===== src/rtl/alu_seq_pkg.sv =====
// Shared encodings for the nibble-serial ALU sequencer and its 4-bit slice.
package alu_seq_pkg;

  localparam logic [1:0] FN_AND = 2'b00;
  localparam logic [1:0] FN_OR  = 2'b01;
  localparam logic [1:0] FN_ADD = 2'b10;
  localparam logic [1:0] FN_SLT = 2'b11;

  localparam int BINVERT = 2;

  localparam logic [2:0] OP_SUB = 3'b110;

  typedef enum logic [1:0] {
    IDLE,
    RUN,
    DONE
  } seq_state_t;

endpackage


===== src/rtl/alu_nibble_sequencer_alu4bit.sv =====
// Purpose: 4-bit AND/OR/ADD/SLT slice with optional B inversion and carry in.
// Latency: purely combinational.
// Backpressure: none; the caller holds the operands steady.
module ALU4Bit
  import alu_seq_pkg::*;
(
  input  logic [3:0] a,
  input  logic [3:0] b,
  input  logic       cin,
  input  logic       less,
  input  logic [2:0] op,
  output logic [3:0] result,
  output logic       cout,
  output logic       overflow,
  output logic       set,
  output logic       zero
);

  logic [3:0] bx;
  logic [4:0] sum;

  assign bx  = op[BINVERT] ? ~b : b;
  assign sum = {1'b0, a} + {1'b0, bx} + {4'b0000, cin};

  always_comb begin
    result = 4'b0000;
    case (op[1:0])
      FN_AND:  result = a & bx;
      FN_OR:   result = a | bx;
      FN_ADD:  result = sum[3:0];
      default: result = {3'b000, less};
    endcase
  end

  // Overflow and set always reflect the adder, whatever fn selects.
  assign cout     = sum[4];
  assign set      = sum[3];
  assign overflow = (a[3] == bx[3]) && (sum[3] != a[3]);
  assign zero     = (result == 4'b0000);

endmodule


===== src/rtl/alu_nibble_sequencer.sv =====
// Purpose: word-wide AND/OR/ADD/SUB/SLT by stepping one 4-bit ALU slice LSB nibble first.
// Latency: rsp_valid rises NIBBLES cycles after the accept edge; one op per NIBBLES+2 cycles.
// Backpressure: req_ready only in IDLE; response held stable in DONE until rsp_ready.
module alu_nibble_sequencer
  import alu_seq_pkg::*;
#(
  parameter int NIBBLES = 4
) (
  input  logic                 clk,
  input  logic                 reset,
  input  logic                 req_valid,
  output logic                 req_ready,
  input  logic [4*NIBBLES-1:0] req_a,
  input  logic [4*NIBBLES-1:0] req_b,
  input  logic [2:0]           req_op,
  output logic                 rsp_valid,
  input  logic                 rsp_ready,
  output logic [4*NIBBLES-1:0] rsp_result,
  output logic                 rsp_cout,
  output logic                 rsp_overflow,
  output logic                 rsp_zero,
  output logic                 busy
);

  localparam int W  = 4 * NIBBLES;
  localparam int IW = $clog2(NIBBLES);

  seq_state_t    state, state_nxt;
  logic [W-1:0]  a_q, b_q, res_q, res_nxt;
  logic [2:0]    op_q;
  logic [IW-1:0] idx;
  logic          carry, zacc;

  logic          accept, last, is_slt, is_arith, cin0, slt_bit;
  logic [2:0]    alu_op;
  logic [3:0]    alu_a, alu_b, alu_result;
  logic          alu_cin, alu_cout, alu_ovf, alu_set, alu_zero;

  assign req_ready = (state == IDLE);
  assign busy      = (state != IDLE);
  assign rsp_valid = (state == DONE);
  assign accept    = req_valid && req_ready;

  assign is_slt   = (op_q[1:0] == FN_SLT);
  assign is_arith = (op_q[1:0] == FN_ADD);
  // SLT is evaluated as a subtraction regardless of the binvert bit.
  assign cin0     = op_q[BINVERT] | is_slt;
  assign alu_op   = is_slt ? OP_SUB : op_q;
  assign alu_cin  = (idx == '0) ? cin0 : carry;
  assign last     = (idx == IW'(NIBBLES - 1));
  assign alu_a    = a_q[{idx, 2'b00} +: 4];
  assign alu_b    = b_q[{idx, 2'b00} +: 4];
  assign slt_bit  = alu_set ^ alu_ovf;

  ALU4Bit u_alu (
    .a        (alu_a),
    .b        (alu_b),
    .cin      (alu_cin),
    .less     (1'b0),
    .op       (alu_op),
    .result   (alu_result),
    .cout     (alu_cout),
    .overflow (alu_ovf),
    .set      (alu_set),
    .zero     (alu_zero)
  );

  always_comb begin
    res_nxt = res_q;
    res_nxt[{idx, 2'b00} +: 4] = alu_result;
  end

  always_ff @(posedge clk or posedge reset) begin
    if (reset) state <= IDLE;
    else       state <= state_nxt;
  end

  always_comb begin
    state_nxt = state;
    case (state)
      IDLE:    if (accept) state_nxt = RUN;
      RUN:     if (last) state_nxt = DONE;
      DONE:    if (rsp_ready) state_nxt = IDLE;
      default: state_nxt = IDLE;
    endcase
  end

  always_ff @(posedge clk or posedge reset) begin
    if (reset) begin
      a_q          <= '0;
      b_q          <= '0;
      op_q         <= '0;
      res_q        <= '0;
      idx          <= '0;
      carry        <= 1'b0;
      zacc         <= 1'b0;
      rsp_result   <= '0;
      rsp_cout     <= 1'b0;
      rsp_overflow <= 1'b0;
      rsp_zero     <= 1'b0;
    end else if (accept) begin
      a_q   <= req_a;
      b_q   <= req_b;
      op_q  <= req_op;
      res_q <= '0;
      idx   <= '0;
      carry <= req_op[BINVERT] | (req_op[1:0] == FN_SLT);
      zacc  <= 1'b1;
    end else if (state == RUN) begin
      res_q <= res_nxt;
      carry <= alu_cout;
      zacc  <= zacc & alu_zero;
      idx   <= last ? '0 : idx + IW'(1);
      if (last) begin
        rsp_result   <= is_slt ? {{(W-1){1'b0}}, slt_bit} : res_nxt;
        rsp_cout     <= is_arith & alu_cout;
        rsp_overflow <= is_arith & alu_ovf;
        rsp_zero     <= is_slt ? ~slt_bit : (zacc & alu_zero);
      end
    end
  end

endmodule

===== config.mk =====
export PLATFORM = ihp-sg13g2
export DESIGN_NAME = alu_nibble_sequencer
export DESIGN_NICKNAME = d
export VERILOG_FILES = /design/src/rtl/alu_seq_pkg.sv /design/src/rtl/alu_nibble_sequencer_alu4bit.sv /design/src/rtl/alu_nibble_sequencer.sv
export SDC_FILE = /design/constraint.sdc
export NUM_CORES = 1
export LEC_CHECK = 0
export ABC_CLOCK_PERIOD_IN_PS = 2900
export BUFFER_PORTS_ARGS = -buffer_cell sg13g2_buf_2
export CORE_MARGIN = 24
export CORE_UTILIZATION = 40
export CTS_CLUSTER_DIAMETER = 50
export DETAILED_ROUTE_END_ITERATION = 8
export SLEW_MARGIN = 40
export SYNTH_ARGS = -nofsm -noshare
export SYNTH_HDL_FRONTEND = slang
export SYNTH_SLANG_ARGS = --single-unit
export TNS_END_PERCENT = 5

===== constraint.sdc =====
create_clock -name clk -period 2.9 [get_ports clk]
set_clock_uncertainty 0.1 [all_clocks]
set_input_delay 0 -clock clk [delete_from_list [all_inputs] [get_ports clk]]
set_output_delay 0 -clock clk [all_outputs]
set_load 0.05 [all_outputs]

==> results.md <==
- ANT cells: 0
- Gp weighted congestion: 0.521
- Die width: 180 µm
- Tap Count: 0
- RSZ-0062 raised after global routing: no
- Area of the multi-input gates: 0.00306 mm²
- Max Freq: 431 MHz
- Rows: 34
- Routed len/inst: 26.4 µm
- Cells after synthesis: 384
- Fillers: 947
- Most used DFF post-synth: dfrbpq_1
- Failing checks: max-fanout violations
- Share of cells above drive strength 1: 15.4%
- Core Region: 0.0170 mm²
- Overall routed net length: 13600 µm
- Worst Path Max Fanout: 8
- Vias: 3146
- Fin area: 0.00856 mm²
- Mapped cell area: 0.00699 mm²
- Drt drc: 0
- Total CTS buffers: 17
- Critical Path AT: 2.42 ns
- Top area cells in the synthesized netlist: dfrbpq_1, mux2_1, o21ai_1
- # H-tree levels: 4
- Die H: 180 µm
- Total I/O pin count: 61
- First-pass GRT wire length: 21300 µm
- Ys Warns: 1
- Outcome: complete, but fails checks
- Final worst path period need: 2.32 ns
- Seq/Total Area, Yosys: 50.4%
- Via density: 6.12
- Skew-Pair Late Insertion Delay: 0.33 ns
- CP Launch Type: register
- Crit share post-route: 80.0%
- Critical setup path kind: register to register
- Syn avg cell area: 18.2 µm²
- Grt ovf: 0
- #FFs+latches synth: 72
- Top cell type's share of synthesized area: 50.4%
- CTS tree: built
- Yosys cell types: 31
- Maximum root-to-sink buffer count: 2
- Final Hold Fails: 0
- Sink Count: 72
- CP Capture Type: register
- Worst-Margin Slew: 0.359 ns
- Detail Placement HPWL: 10400 µm
- CTS resizes: 0
- Initial DRC count: 169
- Drt first pass iters: 4
- Placement Cell Area: 0.00744 mm²
- Relative slew slack: 85.7%
- Initial Utilization: 41.2%
- Pre-CTS setup slack: 0.622 ns
- Max-fanout violation count: 1
- Slew Limit Fails: 0
- Initial antenna violation count: 0
- Final setup viols: 0
- Vias in the first global route: 3218
- Nets: 547
- Critical Path RT: 3.00 ns
- Mapped Nets: 423
- CTS root buffer: buf_4
- Detail Route Antenna Nets: 0
- GRT Total Usage: 5.66%
- Cell taking the most area after synthesis: dfrbpq_1
- Die Footprint: 0.0325 mm²
- Largest net degree at the start of global routing: 17
- Setup TNS: 0 ns
- Register Area: 0.00353 mm²
- Clock transition at the registers of the reported paths: 0.04 ns
- Area delta synth->final: 22.3%
- Hold crit path type: input port to register
- Post-route setup slack: 0.579 ns
- PortBufs: 60
- Max-cap viol count: 0
[flip-flops by register name (all words and copies together) (netlist names), 2 cells and up]
name,count
b_q,16
rsp_result,16
a_q,16
idx,2
op_q,3
state,2
res_q,12
[metal layers]
layer / track usage (%) / vias up / wire, µm
Metal5: 0 / - / 1
Metal3: 9.11 / 68 / 6110
Metal1: - / 1643 / -
Metal2: 14.0 / 1433 / 7010
Metal4: 0.0405 / 2 / 451
[area by class of cell]
type	count	area share (%)
clock inverter	8	0.509
timing repair buffer	137	17.3
multi-input combinational	270	35.7
clock buffer	17	4.58
sequential	72	41.2
inverter	10	0.636
[synth_stat cells (2+ instances only)]
| library cell | instances |
|---|---|
| nand2_1 | 61 |
| nor2b_1 | 9 |
| a21o_1 | 10 |
| nand3_1 | 2 |
| buf_2 | 5 |
| and2_1 | 9 |
| mux2_1 | 38 |
| nor3_1 | 2 |
| or2_1 | 6 |
| mux4_1 | 8 |
| buf_1 | 19 |
| xnor2_1 | 4 |
| and3_1 | 4 |
| buf_8 | 3 |
| a22oi_1 | 4 |
| dfrbpq_1 | 72 |
| a21oi_1 | 14 |
| o21ai_1 | 52 |
| a221oi_1 | 5 |
| nor2_1 | 14 |
| nand4_1 | 5 |
| buf_4 | 4 |
| inv_1 | 10 |
| xor2_1 | 4 |
| nand2b_1 | 14 |
[worst paths after layout]
check / from / end / slack (ns) / depth (start not counted)
max in group asynchronous: reset / res_q[6] / 1.73 / 6
hold / removal: req_a[4] / a_q[4] / 0.12 / 3
min in group asynchronous: reset / b_q[13] / 0.19 / 3
hold reg to reg: rsp_overflow / rsp_overflow / 0.18 / 2
setup / recovery: idx[1] / zacc / 0.58 / 9
setup reg to reg: idx[1] / zacc / 0.58 / 9
[cells in the final DEF (no fill, tap or decap), types with 2 or more instances in the layout]
cell type,count
dfrbpq_1,72
nand2_1,61
buf_2,60
o21ai_1,52
dlygate4sd3_1,42
mux2_1,38
buf_1,35
inv_1,18
buf_8,16
nand2b_1,14
nor2_1,14
a21oi_1,14
a21o_1,10
nor2b_1,9
and2_1,9
mux4_1,8
or2_1,6
nand4_1,5
a221oi_1,5
a22oi_1,4
xnor2_1,4
and3_1,4
xor2_1,4
nand3_1,2
nor3_1,2
[logic make-up (layout without fill, tap and decap cells)]
kind of cell    Yosys count  in the layout  synth area share, %
mux                      46             46                 14.2
simple gates            130            130                 15.6
compound gates           86             86                 12.2
flops                    72             72                 50.4
buf+inv                  42            172                 5.89
xor+xnor                  8              8                 1.66
[stage by stage]
step	hold WS [ns]	utilization (%)	std cells
after floorplan	-0.00443	-	384
after global placement	0.0707	43.8	447
after detailed placement	0.0814	43.8	447
after CTS	0.100	50.4	514
after global routing	0.0814	50.4	514
final	0.118	50.4	514
[critical path: stages (launching register included)]
cell and delay [ns]:
dfrbpq_1 0.28, buf_1 0.25, mux4_1 0.36, a21o_1 0.16, a221oi_1 0.22, and2_1 0.15, o21ai_1 0.07, a221oi_1 0.25
nand4_1 0.21, o21ai_1 0.13
[timing repair]
item,in CTS,in global routing
hold buffers,42,0
setup buffers,0,0
hold endpoints to repair,44,0
Power is left out: the tool's default activity adds up to more than one toggle a clock period on the data nets, which glitch-free logic cannot reach.
